`config.mk`:
```
export PLATFORM = asap7
export DESIGN_NAME = sm_sum_fifo
export DESIGN_NICKNAME = d
export VERILOG_FILES = /design/src/rtl/sm_pkg.sv /design/src/rtl/sm_fifo_mem.sv /design/src/rtl/sm_sum_fifo.sv
export SDC_FILE = /design/constraint.sdc
export NUM_CORES = 1
export LEC_CHECK = 0
export BUFFER_PORTS_ARGS = -buffer_cell BUFx2_ASAP7_75t_R
export CORE_ASPECT_RATIO = 1.4
export CORE_UTILIZATION = 57
export CORNER = BC
export DETAILED_ROUTE_END_ITERATION = 8
export GPL_ROUTABILITY_DRIVEN = 0
export PLACE_DENSITY = 0.79
export SLEW_MARGIN = 20
export SYNTH_ARGS = -nofsm -noshare
export SYNTH_HDL_FRONTEND = slang
export SYNTH_SLANG_ARGS = --single-unit
```
`constraint.sdc`:
```
# times in ps, capacitances in fF
create_clock -name clk -period 210 [get_ports clk]
set_input_delay 42 -clock clk [delete_from_list [all_inputs] [get_ports clk]]
set_output_delay 42 -clock clk [all_outputs]
set_load 2 [all_outputs]
```
`src/rtl/sm_pkg.sv`:
```
// Shared sign-magnitude helpers used by the adder and the sum FIFO:
// the sum-width typedef, the sign-bit index and the conversion to two's complement.
package sm_pkg;

    localparam int SM_DW       = 4;
    localparam int SM_SIGN_BIT = SM_DW;
    localparam int SM_MAX_DW   = 31;

    typedef logic [SM_DW:0]     sm_sum_t;
    typedef logic [SM_MAX_DW:0] sm_wide_t;

    // dw is the magnitude width and must be below SM_MAX_DW. Bit dw is the sign.
    // Negative zero folds to zero because ~0 + 1 wraps to zero inside the mask.
    function automatic sm_wide_t sm_to_twos(input sm_wide_t sm, input int unsigned dw);
        sm_wide_t res_mask;
        sm_wide_t mag_mask;
        sm_wide_t mag;
        sm_wide_t res;
        res_mask = {(SM_MAX_DW + 1){1'b1}} >> (SM_MAX_DW - dw);
        mag_mask = res_mask >> 1;
        mag      = sm & mag_mask;
        if (sm[dw]) begin
            res = (~mag + 32'd1) & res_mask;
        end else begin
            res = mag;
        end
        return res;
    endfunction

endpackage

```
`src/rtl/sm_fifo_mem.sv`:
```
// Storage array for the sum FIFO: one synchronous write port, asynchronous read.
module sm_fifo_mem #(
    parameter int WIDTH = 5,
    parameter int DEPTH = 4
) (
    input  logic                     clk,
    input  logic                     i_wr_en,
    input  logic [$clog2(DEPTH)-1:0] i_wr_addr,
    input  logic [WIDTH-1:0]         i_wr_data,
    input  logic [$clog2(DEPTH)-1:0] i_rd_addr,
    output logic [WIDTH-1:0]         o_rd_data
);

    logic [WIDTH-1:0] r_mem [DEPTH];

    // Write port; contents are left unreset since validity is tracked by the occupancy count.
    always_ff @(posedge clk) begin
        if (i_wr_en) begin
            r_mem[i_wr_addr] <= i_wr_data;
        end
    end

    assign o_rd_data = r_mem[i_rd_addr];

endmodule

```
`src/rtl/sm_sum_fifo.sv`:
```
// First-word-fall-through FIFO that stores sign-magnitude adder sums as two's complement.
// Optional SM_SUM_FIFO_STATS_EN adds a saturating 16-bit drop_count output.
module sm_sum_fifo
    import sm_pkg::*;
#(
    parameter int DATA_WIDTH = 4,
    parameter int DEPTH      = 4
) (
    input  logic                     clk,
    input  logic                     rst_n,
    input  logic [DATA_WIDTH:0]      in_sum,
    input  logic                     in_valid,
    output logic [DATA_WIDTH:0]      out_data,
    output logic                     out_valid,
    input  logic                     out_ready,
    output logic [$clog2(DEPTH):0]   count,
    output logic                     overflow
`ifdef SM_SUM_FIFO_STATS_EN
    ,
    output logic [15:0]              drop_count
`endif
);

    localparam int PW = $clog2(DEPTH);
    localparam int CW = PW + 1;
    localparam logic [CW-1:0] FULL_CNT = CW'(DEPTH);
    localparam logic [CW-1:0] CNT_ONE  = CW'(1);
    localparam logic [PW-1:0] PTR_ONE  = PW'(1);

    logic [PW-1:0]         r_wr_ptr;
    logic [PW-1:0]         r_rd_ptr;
    logic [CW-1:0]         r_count;
    logic                  r_overflow;
    logic                  w_pop;
    logic                  w_push;
    logic                  w_drop;
    logic                  w_not_empty;
    logic [DATA_WIDTH:0]   w_conv;
    logic [DATA_WIDTH:0]   w_rd_data;
    sm_wide_t              w_conv_wide;

    // Handshake decode; a full FIFO still accepts a push when the head leaves in the same cycle.
    always_comb begin
        w_not_empty = (r_count != {CW{1'b0}});
        w_pop       = w_not_empty && out_ready;
        if (r_count == FULL_CNT) begin
            w_push = in_valid && w_pop;
            w_drop = in_valid && !w_pop;
        end else begin
            w_push = in_valid;
            w_drop = 1'b0;
        end
        w_conv_wide = sm_to_twos(sm_wide_t'(in_sum), DATA_WIDTH);
        w_conv      = w_conv_wide[DATA_WIDTH:0];
    end

    // Pointers, occupancy and the overflow pulse.
    always_ff @(posedge clk or negedge rst_n) begin
        if (!rst_n) begin
            r_wr_ptr   <= {PW{1'b0}};
            r_rd_ptr   <= {PW{1'b0}};
            r_count    <= {CW{1'b0}};
            r_overflow <= 1'b0;
        end else begin
            if (w_push) begin
                r_wr_ptr <= r_wr_ptr + PTR_ONE;
            end
            if (w_pop) begin
                r_rd_ptr <= r_rd_ptr + PTR_ONE;
            end
            case ({w_push, w_pop})
                2'b10:   r_count <= r_count + CNT_ONE;
                2'b01:   r_count <= r_count - CNT_ONE;
                default: r_count <= r_count;
            endcase
            r_overflow <= w_drop;
        end
    end

    sm_fifo_mem #(
        .WIDTH (DATA_WIDTH + 1),
        .DEPTH (DEPTH)
    ) u_mem (
        .clk       (clk),
        .i_wr_en   (w_push),
        .i_wr_addr (r_wr_ptr),
        .i_wr_data (w_conv),
        .i_rd_addr (r_rd_ptr),
        .o_rd_data (w_rd_data)
    );

    // Empty FIFO shows zero so reset and drained states never expose stale storage.
    assign out_valid = w_not_empty;
    assign out_data  = w_not_empty ? w_rd_data : {(DATA_WIDTH + 1){1'b0}};
    assign count     = r_count;
    assign overflow  = r_overflow;

`ifdef SM_SUM_FIFO_STATS_EN
    logic [15:0] r_drop_count;

    // Saturating drop counter.
    always_ff @(posedge clk or negedge rst_n) begin
        if (!rst_n) begin
            r_drop_count <= 16'd0;
        end else if (w_drop && (r_drop_count != 16'hFFFF)) begin
            r_drop_count <= r_drop_count + 16'd1;
        end else begin
            r_drop_count <= r_drop_count;
        end
    end

    assign drop_count = r_drop_count;
`endif

endmodule

```
# Word level (Yosys, flattened, before mapping)
# Memories as Yosys holds them, arrays and structs flattened.
# Cells that the tools add are included.
# classes
add_sub_neg,5
eq_ne,3
muxes,7
bitwise_logic,1
n_reduce_logical,6
# ops
operator,count
5-bit two-way mux,2
3-bit one-hot mux with 2 select lines,1
5-bit by 1-bit adder with 5-bit output (second input constant),1
4-bit inverter with 5-bit output,1
2-bit by 1-bit adder with 2-bit output (second input constant),2
1-bit two-way mux,4
3-bit by 1-bit adder with 3-bit output (second input constant),1
3-bit equality test (second input constant),1
1-bit logical AND,3
3-bit nonzero test,1
3-bit by 1-bit subtractor with 3-bit output (second input constant),1
2-bit by 1-bit equality test with 1-bit output (second input constant),1
2-bit equality test (second input constant),1
2-bit nonzero test,1
1-bit zero test,1
# totals
regBits,8
ramBits,20
input_bits,9
mem_count,1
# mem_list
name,words,width,read_ports,rd_ports_with_merged_regs,wr,line_no,source
u_mem.r_mem,4,5,1,0,1,sm_fifo_mem.sv:14,logic [WIDTH-1:0] r_mem [DEPTH];

# Longest topological paths before layout
# Gate-level depths: netlist of the first run.
# depth
word_depth,6
ltp_mapped,6

# By module
# Synthesis of the first run repeated with hierarchy kept, for this count alone.
# hier_totals
hier_cells,179
area_unflattened_um2,22.949
# modules_own_cells
module,instances,cells_each,area_per_inst_um2,seq_area_each_um2
sm_fifo_mem,1,116,14.405,5.832
sm_sum_fifo,1,63,8.544,3.033

# Least setup slack after synthesis of the first run
# No wires, ideal clock.
# synth_timing
kind,flip-flop to flip-flop
from,reg r_count[1] (netlist: count[1])
to,mem u_mem.r_mem[1][1]
setup_ps,15.1
arrival_ps,151.7
required_ps,194.9
setup_slack_ps,43.2
path_stages_with_launch,5
cell_sequence,DFFASRHQNx1 AND2x4 AOI211x1 NAND2x2 OA21x2
# synth_via
elab_chain_len,6
elab_cells_between_ends,7
cone_classes,eq/ne (1); mux (3); reduce/logical (3)
# synth_rtl
item,line_no,source
"start, declared",sm_sum_fifo.sv:32,logic [CW-1:0] r_count;
"start signal, assigned",sm_sum_fifo.sv:62,r_count <= {CW{1'b0}};
"start signal, assigned",sm_sum_fifo.sv:72,2'b10: r_count <= r_count + CNT_ONE;
"start signal, assigned",sm_sum_fifo.sv:73,2'b01: r_count <= r_count - CNT_ONE;
3-bit nonzero test,sm_sum_fifo.sv:44,w_not_empty = (r_count != {CW{1'b0}});
1-bit logical AND,sm_sum_fifo.sv:45,w_pop = w_not_empty && out_ready;
1-bit logical AND,sm_sum_fifo.sv:47,w_push = in_valid && w_pop;
1-bit two-way mux (*),sm_sum_fifo.sv:46,if (r_count == FULL_CNT) begin
1-bit two-way mux (*),sm_fifo_mem.sv:18,if (i_wr_en) begin
1-bit two-way mux (implied by the code) (*),sm_fifo_mem.sv:19,r_mem[i_wr_addr] <= i_wr_data;
"end, declared",sm_fifo_mem.sv:14,
# Mark *: on every way between the ends. The rest lies on a longest branch, timed or not.

# Worst setup path after layout of the first run
# layout_timing
from,reg r_rd_ptr[0]
to,out out_data[0]
# layout_via
elab_chain_len,2
# layout_rtl
item,line_no,source
"start, declared",sm_sum_fifo.sv:31,logic [PW-1:0] r_rd_ptr;
"start signal, assigned",sm_sum_fifo.sv:61,r_rd_ptr <= {PW{1'b0}};
"start signal, assigned",sm_sum_fifo.sv:69,r_rd_ptr <= r_rd_ptr + PTR_ONE;
memory 4 x 5 bit,-,
5-bit two-way mux,sm_sum_fifo.sv:94,assign out_data = w_not_empty ? w_rd_data : {(DATA_WIDTH + 1){1'b0}};
"end, declared",sm_sum_fifo.sv:13,"output logic [DATA_WIDTH:0] out_data,"
# No other way between the ends.

==> flow_metrics.py, run 1 <==
metrics = {
    "outcome": {
        "outcome": "complete, but fails checks",
        "violations": "negative setup slack",
    },
    "global_route": {
        "grt_max_degree": 22,
        "grt.overflow.total": 0,
        "first_global_vias": 1532,
        "grt_pass1_wl_um": 648,
        "grt_usage": 0.0737,
    },
    "floorplanning": {
        "io_pins": 19,
        "core-area_um2": 38.2,
        "row_count": 27,
        "dieArea_um2": 69.0,
        "die_h_um": 9.44,
        "start_util": 0.590,
        "die_w_um": 7.31,
    },
    "clocking": {
        "cts_made_buffers": 3,
        "cts_buffer_depth": 2,
        "clock-root-buffer": "BUFx2",
        "tritoncts": "built",
        "clk_pin_slew_ps": 35,
        "cts_sinks": 28,
        "cts_htree_levels": 1,
        "insertion_delay_ps": 39,
    },
    "finish": {
        "area_growth_pct": 15.1,
        "drive_gt1_frac": 0.429,
        "antenna_cells": 0,
        "fin_nets": 206,
        "final_util": 0.680,
    },
    "synthesis": {
        "yosysWarnings": 1,
        "async_flop_share": 0.286,
        "synth_ff_type": "DFFHQNx1",
        "ys_types": 29,
        "ys_ff_latch": 28,
        "syn_inst": 168,
        "ys_seq_area_frac": 0.393,
        "syn-mean-instance-area_um2": 0.134,
        "syn_area_um2": 22.5,
    },
    "power_and_ir_drop": {
        "p_per_area_nw_per_um2": 46300,
        "p_leak_nw": 14.2,
        "p_total_w": 0.00120,
        "vdd_drop_max_v": 0.0144,
    },
    "place": {
        "port-buffer-count": 18,
        "dp_hpwl_um": 298,
    },
    "critical_path": {
        "endpoint_kind": "output pin",
        "max_stage_delay_ps": 52,
        "critPathSlowestCell": "DFFASRHQNx1",
        "cp.required_ps": 168,
        "path_cells": "BUFx6f > NAND2x1 > OA211x2 > OA21x2 > BUFx3",
        "path_class": "reg2out",
        "path_max_fanout": 11,
        "worst_setup_path_start_kind": "flip-flop",
        "cp_data_arrival_time_ps": 175,
    },
    "drt": {
        "drc_errors": 0,
        "wl_um": 384,
        "drt-initial-drc-count": 23,
        "wl_per_cell_um": 1.54,
        "first_pass_iters": 4,
        "num_vias": 1494,
        "ant_nets": 0,
        "vias_per_cell": 5.98,
    },
    "timing": {
        "holdWs_ps": 5.40,
        "hold_viol_final": 0,
        "fin_worst_skew_ps": 3.93,
        "fin_crit_sh": 1.03,
        "period_minus_slack_ps": 217,
        "fmax_mhz": 4610,
        "fin_ws_ps": -7.06,
        "tightest_slew_ps": 73.6,
        "setup_violations": 5,
        "slew_violations": 0,
        "slew_headroom": 0.770,
        "rsz0062_at_grt": "yes",
    },
    "worst_hold_path": {
        "hp-class": "in2async",
    },
    "flow_run": {
        "max-cap-violations": 0,
    },
}
## registers in the layout (all words and copies together) (netlist names)
name         count
overflow         1
r_rd_ptr         2
count            3
u_mem.r_mem     20
r_wr_ptr         2
## synthesized netlist by cell type, types with 2 or more instances
master        n  area (um2)
NAND2x1      22        1.92
XNOR2x2       6       0.962
AO21x2        2       0.204
INVx1        19       0.831
NAND2x2       2       0.292
DFFASRHQNx1   8        3.03
AOI211x1      2       0.350
OR3x1         7       0.612
AND2x2        2       0.175
OA21x2       23        2.35
BUFx2         7       0.510
XOR2x2        2       0.321
AO211x2       2       0.467
NOR2x1        4       0.350
OAI21x1       4       0.467
AO21x1       10       0.875
DFFHQNx1     20        5.83
OA211x2      11        1.28
AND3x1        5       0.437
## stage by stage
| step | worst slack, ps | cells | setup TNS (ps) | cell area (um2) |
|---|---|---|---|---|
| 5_1_grt | -11.6 | 250 | -56.7 | 26.0 |
| 2_1_floorplan | 43.2 | 175 | 0 | 22.8 |
| 3_5_place_dp | 28.4 | 241 | 0 | 25.1 |
| 6_report | -7.06 | 250 | -32.7 | 26.0 |
| 3_3_place_gp | 33.6 | 241 | 0 | 25.1 |
| 4_1_cts | -5.64 | 249 | -25.0 | 25.9 |
## per-layer routing
layer	share of wire	GRT usage	up-vias	routed length, um
M5	0.029	0.0244	0	11
M7	0	0	-	0
M1	-	-	606	-
M3	0.57	0.168	53	218
M4	0.057	0.0212	14	22
M2	0.34	0.140	821	132
M6	0	0	0	0
## power breakdown
group	leakage, nW	switching [W]	internal, W
combinational	10.2	0.000303	0.000367
sequential	3.83	0.0000772	0.000363
clock	0.217	0.0000610	0.0000311
## layout by cell type (no fill, tap or decap)
master and instances:
OA21x2 23, NAND2x1 22, DFFHQNx1 20, INVx1 19
BUFx2 18, OA211x2 11, AO21x1 10, BUFx3 10
DFFASRHQNx1 8, TIEHIx1 8, OR3x1 7, XNOR2x2 6
AND3x1 5, NOR2x1 4, OAI21x1 4, NAND2x2 2
AOI211x1 2, AO21x2 2, AO211x2 2, AND2x2 2
XOR2x2 2, AND2x4 1, AND4x1 1, NOR2x2 1
INVx2 1, NAND3x1 1, OR2x2 1, AOI21x1 1
BUFx4f 1, BUFx6f 1
## final timing paths
path | startpoint | end | slack (ps) | depth (start not counted)
setup / recovery | r_rd_ptr[0] | out_data[0] | -7 | 5
hold / removal | rst_n | r_wr_ptr[0] | 5 | 2
setup reg to reg | count[2] | u_mem.r_mem[1][3] | 33 | 4
hold reg to reg | u_mem.r_mem[3][1] | u_mem.r_mem[3][1] | 47 | 2
max in group asynchronous | rst_n | overflow | 190 | 2
min in group clk | out_ready | r_rd_ptr[0] | 22 | 3
## cell type report
class	instances	area, um2
fillers	215	12.2
clock buffers	4	0.335
well taps	54	1.57
inverters	20	0.889
flip-flops and latches	28	8.86
repair buffers	26	2.11
multi-input cells	110	11.8
tie cells	8	0.350
## kinds of logic after synthesis
group / synth area share
other cells: 0.00194
flops: 0.393
simple gates: 0.197
xor+xnor: 0.0569
buf+inv: 0.0802
compound gates: 0.271
## critical path: cells and delay by family (launching register included)
| family | cells | cell delay (ps) |
|---|---|---|
| AO/OA/AOI/OAI | 2 | 42 |
| AND/OR/NAND/NOR | 1 | 7 |
| buffers and inverters | 2 | 34 |
| flip-flops | 1 | 52 |
## repair_timing
item                       4_1_cts  5_1_grt
hold endpoints to repair         8        0
setup buffers                    3        0
gates cloned                     0        1
hold buffers                     1        0
gates resized for setup          8        0
setup endpoints to repair        6        5
No activity file was read; power rests on OpenSTA's default activity.
==> inputs of run 2 (changes only) <==
Settings changed: ABC_AREA set to 1, PLACE_DENSITY 0.79 to 0.8.
==> run 2 against run 1 <==
The flow still finishes with violations (negative setup slack). Clock power shrank 7.8%. Maximum frequency grew 0.81%. Highest routed layer unchanged. Sequential power grew 5.5%. Non-clock buffer count shrank 1. Die area shrank 5.8%. Clock skew grew 0.71 ps. Setup slack gained 1.8 ps. Hold slack gained 0.34 ps.
==> flow_metrics.py, run 2 <==
metrics = {
    "floorplanning": {
        "row_count": 26,
        "io_pins": 19,
        "core-area_um2": 35.6,
        "dieArea_um2": 65.0,
        "die_w_um": 7.11,
        "start_util": 0.584,
        "die_h_um": 9.15,
    },
    "timing": {
        "fin_worst_skew_ps": 4.64,
        "period_minus_slack_ps": 215,
        "holdWs_ps": 5.74,
        "fin_ws_ps": -5.30,
        "timing.setup.tns_ps": -19.9,
        "fmax_mhz": 4640,
        "slew_violations": 0,
        "setup_violations": 5,
        "slew_headroom": 0.845,
        "tightest_slew_ps": 49.6,
        "fin_crit_sh": 1.03,
        "rsz0062_at_grt": "yes",
        "hold_viol_final": 0,
    },
    "place": {
        "dp_worst_setup_slack_ps": 19.1,
        "port-buffer-count": 18,
        "dp_hpwl_um": 272,
        "placed_cell_area_um2": 23.8,
    },
    "synthesis": {
        "yosysWarnings": 1,
        "synth_comb_area_leader": "compound AO/OA/AOI/OAI gates",
        "synth_top_area_share": 0.280,
        "ys_top_cells_by_area": "DFFHQNx1 28%, DFFASRHQNx1 15%, OAI21x1 12%, AO21x1 11%, NAND2x1 9.2%",
        "yosys.area_share.simple": 0.196,
        "synth_fa_ha_area_frac": 0,
        "synth_common_cells": "27 x AO21x1, 22 x NAND2x1, 21 x OAI21x1",
        "yosysMostFrequentCell": "AO21x1",
        "synth_ff_type": "DFFHQNx1",
        "ys_ff_latch": 28,
        "ys_types": 24,
        "syn_inst": 152,
        "async_flop_share": 0.286,
        "synth-compound-area-share": 0.278,
        "syn-mean-instance-area_um2": 0.137,
        "synth_area_leader_cell": "DFFHQNx1",
        "synthXorXnorAreaFrac": 0.0539,
        "syn_area_um2": 20.8,
        "ys_seq_area_frac": 0.426,
    },
    "global_route": {
        "grt_pass1_wl_um": 570,
        "grt_usage": 0.0665,
        "grt_max_degree": 16,
        "first_global_vias": 1314,
        "grt.overflow.total": 0,
    },
    "power_and_ir_drop": {
        "p_clk_frac": 0.073,
        "vdd_drop_max_v": 0.0165,
        "power_frac_comb": 0.530,
        "p_total_w": 0.00117,
        "p_switching_w": 0.000461,
        "power.internal_w": 0.000707,
        "p_leak_nw": 12.8,
        "power_frac_seq": 0.397,
        "p_per_area_nw_per_um2": 47400,
        "p_sw_frac": 0.395,
    },
    "drt": {
        "routed-wl-m3_um": 197,
        "wl_m4_um": 19,
        "wl_per_cell_um": 1.45,
        "drc_errors": 0,
        "num_vias": 1346,
        "wl_um": 341,
        "top_layer_used": "M5",
        "ant_nets": 0,
        "drt-m2-wl_um": 112,
        "vias_per_cell": 5.73,
        "first_pass_iters": 3,
        "drt-initial-drc-count": 37,
    },
    "clocking": {
        "insertion_delay_ps": 38,
        "clk_pin_slew_ps": 35,
        "cts_buffer_depth": 2,
        "cts_made_buffers": 3,
        "cts_htree_levels": 1,
        "clock-root-buffer": "BUFx2",
        "tritoncts": "built",
        "cts_sinks": 28,
    },
    "critical_path": {
        "path_cells": "INVx2 > AO21x1 > AO21x1 > AOI21x1 > BUFx2",
        "max_stage_delay_ps": 51,
        "path_max_fanout": 11,
        "path_class": "reg2out",
        "cpMostUsedCell": "AO21x1",
        "cp_data_arrival_time_ps": 173,
        "worst_setup_path_start_kind": "flip-flop",
        "cp.required_ps": 168,
        "r2r_cells": 7,
        "endpoint_kind": "output pin",
        "critPathSlowestCell": "DFFASRHQNx1",
    },
    "worst_hold_path": {
        "hp-class": "in2async",
    },
    "flow_run": {
        "max-cap-violations": 0,
    },
    "outcome": {
        "outcome": "complete, but fails checks",
        "violations": "negative setup slack",
    },
    "finish": {
        "drive_gt1_frac": 0.251,
        "largest_reg_flops": 20,
        "final_common_cell": "AO21x1",
        "final_area_um2": 24.6,
        "regMostFlops": "u_mem.r_mem",
        "area_growth_pct": 18.3,
        "antenna_cells": 0,
        "fillers": 202,
        "final_cell_mix": "27 x AO21x1, 21 x NAND2x1, 21 x OAI21x1, 20 x BUFx2, 20 x DFFHQNx1",
        "fin_nets": 193,
    },
}
[run 2: kinds of logic after synthesis]
family | count (synthesis)
xor gates and xnor gates | 7
AOI/OAI and AO/OA | 56
DFF | 28
and+or+nand+nor | 43
buffers and inverters | 17
other | 1
[run 2: per-layer routing]
layer,vias to the layer above,global-route usage
M7,-,0
M6,0,0
M5,0,0.0213
M4,15,0.0149
M3,49,0.153
M2,728,0.127
M1,554,-
[run 2: critical path: cells and delay by family (launching register included)]
family / cells / cell delay, ps
compound gates: 3 / 47
buf+inv: 2 / 36
flops: 1 / 51
[run 2: worst paths after layout]
| path | from | to | slack, ps |
|---|---|---|---|
| max in group asynchronous | rst_n | r_wr_ptr[0] | 189 |
| hold reg to reg | u_mem.r_mem[3][0] | u_mem.r_mem[3][0] | 36 |
| setup / recovery | r_rd_ptr[1] | out_data[3] | -5 |
| min in group clk | in_valid | overflow | 17 |
| setup reg to reg | count[1] | u_mem.r_mem[3][3] | 17 |
| hold / removal | rst_n | r_rd_ptr[1] | 6 |
[run 2: per-stage QoR]
| stage | utilization | cells |
|---|---|---|
| final | 0.691 | 235 |
| after floorplan | - | 159 |
| after detailed placement | 0.669 | 227 |
| after global placement | 0.669 | 227 |
| after global routing | 0.691 | 235 |
| after CTS | 0.689 | 234 |
[run 2: power groups by stage]
stage / clock network (W) / registers (W) / logic (W)
after detailed placement: 0 / 0.000475 / 0.000583
final: 0.0000849 / 0.000464 / 0.000619
after global routing: 0.0000888 / 0.000471 / 0.000646
after global placement: 0 / 0.000472 / 0.000575
after floorplan: 0 / 0.000462 / 0.000485
after CTS: 0.0000850 / 0.000466 / 0.000615
[run 2: final cells by class]
| type | count | area, um2 | share of cell area |
|---|---|---|---|
| flip-flops and latches | 28 | 8.86 | 0.360 |
| clock buffers | 4 | 0.292 | 0.0118 |
| tie cells | 8 | 0.350 | 0.0142 |
| multi-input cells | 106 | 11.1 | 0.451 |
| repair buffers | 25 | 1.95 | 0.0793 |
| inverters | 12 | 0.554 | 0.0225 |
| well taps | 52 | 1.52 | 0.0615 |
[run 2: repair_timing]
action | CTS | global route
pin swaps | 0 | 1
endpoints found under the setup margin | 6 | 6
endpoints found under the hold margin | 8 | 0
hold buffers | 1 | 0
setup buffers | 2 | 1
gates resized for setup | 6 | 0
==> inputs of run 3 (changes only) <==
Settings changed: CELL_PAD_IN_SITES_DETAIL_PLACEMENT set to 0, CELL_PAD_IN_SITES_GLOBAL_PLACEMENT set to 1, CORE_UTILIZATION 57 to 46, PLACE_DENSITY 0.8 to unset, PLACE_DENSITY_LB_ADDON set to 0.1.
==> run 3 against run 2 <==
The run still ends with negative setup slack unresolved. Clock power up 8.0%. Largest power group unchanged. Final cell count up 3.8%. Sequential share of layout area decreased by 0.89 points. Highest routed layer unchanged.
==> flow_metrics.py, run 3 (synthesized netlist as in run 2, its figures left out) <==
metrics = {
    "timing": {
        "slew_violations": 0,
        "hold_viol_final": 0,
        "rsz0062_at_grt": "yes",
        "setup_violations": 5,
        "fmax_mhz": 4580,
        "fin_worst_skew_ps": 3.90,
        "fin_ws_ps": -8.25,
        "fin_crit_sh": 1.04,
        "holdWs_ps": 6.03,
        "period_minus_slack_ps": 218,
        "slew_headroom": 0.838,
        "tightest_slew_ps": 52.0,
    },
    "critical_path": {
        "max_stage_delay_ps": 59,
        "cp_data_arrival_time_ps": 176,
        "crit_buf_inv": 2,
        "path_class": "reg2out",
        "cpMostUsedCell": "AO21x1",
        "path_cells": "BUFx6f > AO21x1 > AO21x1 > AOI21x1 > BUFx3",
        "worst_setup_path_start_kind": "flip-flop",
        "path_max_fanout": 5,
        "cp.required_ps": 168,
        "endpoint_kind": "output pin",
        "cpLargestDelayFamily": "flip-flops",
        "critPathSlowestCell": "DFFASRHQNx1",
    },
    "global_route": {
        "first_global_vias": 1337,
        "grt_usage": 0.0609,
        "grt_pass1_wl_um": 592,
        "grt_max_degree": 16,
        "grt.overflow.total": 0,
    },
    "worst_hold_path": {
        "hp-class": "in2async",
    },
    "floorplanning": {
        "dieArea_um2": 76.5,
        "die_w_um": 7.69,
        "die_h_um": 9.96,
        "start_util": 0.473,
        "io_pins": 19,
        "core-area_um2": 44.0,
        "row_count": 29,
    },
    "clocking": {
        "cts_sinks": 28,
        "cts_made_buffers": 3,
        "tritoncts": "built",
        "cts_buffer_depth": 2,
        "cts_htree_levels": 1,
        "clk_pin_slew_ps": 35,
        "insertion_delay_ps": 38,
        "clock-root-buffer": "BUFx2",
    },
    "power_and_ir_drop": {
        "p_leak_nw": 13.2,
        "power.internal_w": 0.000739,
        "p_total_w": 0.00121,
        "power_frac_seq": 0.387,
        "p_sw_frac": 0.389,
        "power_frac_comb": 0.537,
        "p_clk_frac": 0.076,
        "p_per_area_nw_per_um2": 47900,
        "vdd_drop_max_v": 0.0181,
        "p_switching_w": 0.000471,
    },
    "drt": {
        "first_pass_iters": 3,
        "drt-initial-drc-count": 7,
        "wl_per_cell_um": 1.45,
        "wl_um": 355,
        "vias_per_cell": 5.40,
        "num_vias": 1317,
        "drc_errors": 0,
        "ant_nets": 0,
    },
    "flow_run": {
        "max-cap-violations": 0,
    },
    "finish": {
        "fillers": 247,
        "fin_nets": 196,
        "drive_gt1_frac": 0.263,
        "final_cell_mix": "27 x AO21x1, 21 x NAND2x1, 21 x OAI21x1, 20 x DFFHQNx1, 18 x BUFx2",
        "area_growth_pct": 21.4,
        "antenna_cells": 0,
        "largest_reg_flops": 20,
        "regMostFlops": "u_mem.r_mem",
        "final_common_cell": "AO21x1",
    },
    "place": {
        "dp_worst_setup_slack_ps": 17.5,
        "dp_hpwl_um": 287,
        "port-buffer-count": 18,
    },
    "outcome": {
        "violations": "negative setup slack",
        "outcome": "complete, but fails checks",
    },
}
-- run 3: cell count changes in the layout (fill, tap and decap cells not counted), sizes merged --
cell  delta
BUF      +3
-- run 3: area by class of cell --
class,count,area [um2],share of cell area
Multi-Input combinational cell,106,11.1,0.440
Sequential cell,28,8.86,0.351
Timing Repair Buffer,28,2.35,0.0929
Tap cell,58,1.69,0.0669
Inverter,12,0.569,0.0225
Tie cell,8,0.350,0.0138
Clock buffer,4,0.335,0.0133
-- run 3: power groups by stage --
stage	logic (W)	clock network, W	registers, W
2_1_floorplan	0.000485	0	0.000462
3_3_place_gp	0.000581	0	0.000471
3_5_place_dp	0.000587	0	0.000474
4_1_cts	0.000650	0.0000927	0.000469
5_1_grt	0.000680	0.0000973	0.000475
6_report	0.000650	0.0000917	0.000468
-- run 3: stage by stage --
step / TNS [ps] / utilization / instances / area [um2]
3_3_place_gp: 0 / 0.546 / 233 / 24.0
2_1_floorplan: 0 / - / 159 / 21.1
3_5_place_dp: 0 / 0.546 / 233 / 24.0
4_1_cts: -38.0 / 0.573 / 243 / 25.2
5_1_grt: -70.5 / 0.575 / 244 / 25.3
6_report: -39.3 / 0.575 / 244 / 25.3
-- run 3: path summary, 6_finish.rpt --
check | slack [ps] | cells past startpoint | to | from
worst max-delay path | -8 | 5 | out_data[1] | r_rd_ptr[1]
worst min-delay path | 6 | 2 | count[2] | rst_n
worst max register to register | 14 | 7 | u_mem.r_mem[3][3] | count[1]
worst min register to register | 36 | 1 | u_mem.r_mem[2][3] | u_mem.r_mem[2][3]
max in group asynchronous | 190 | 2 | count[1] | rst_n
min in group clk | 16 | 2 | overflow | in_valid
-- run 3: routing by layer --
metal	global-route usage	wire length [um]	vias up
M3	0.146	212	36
M4	0.0186	19	8
M7	0	0	-
M2	0.107	116	713
M1	-	-	560
M6	0	0	0
M5	0.0179	6	0
-- run 3: timing repair --
action,in CTS,in global routing
pin swaps,0,4
setup buffers,4,1
hold buffers,1,0
resized for setup,10,0
hold endpoints to repair,8,0
gates cloned,1,0
setup endpoints to repair,6,6
-- run 3: worst reg2reg max path, stage delays in order, from the launching register on --
cell         delay [ps]
DFFASRHQNx1          55
BUFx3                21
AND2x4               15
AOI21x1              26
AND3x1               27
BUFx3                22
NAND2x1              14
OAI21x1               7
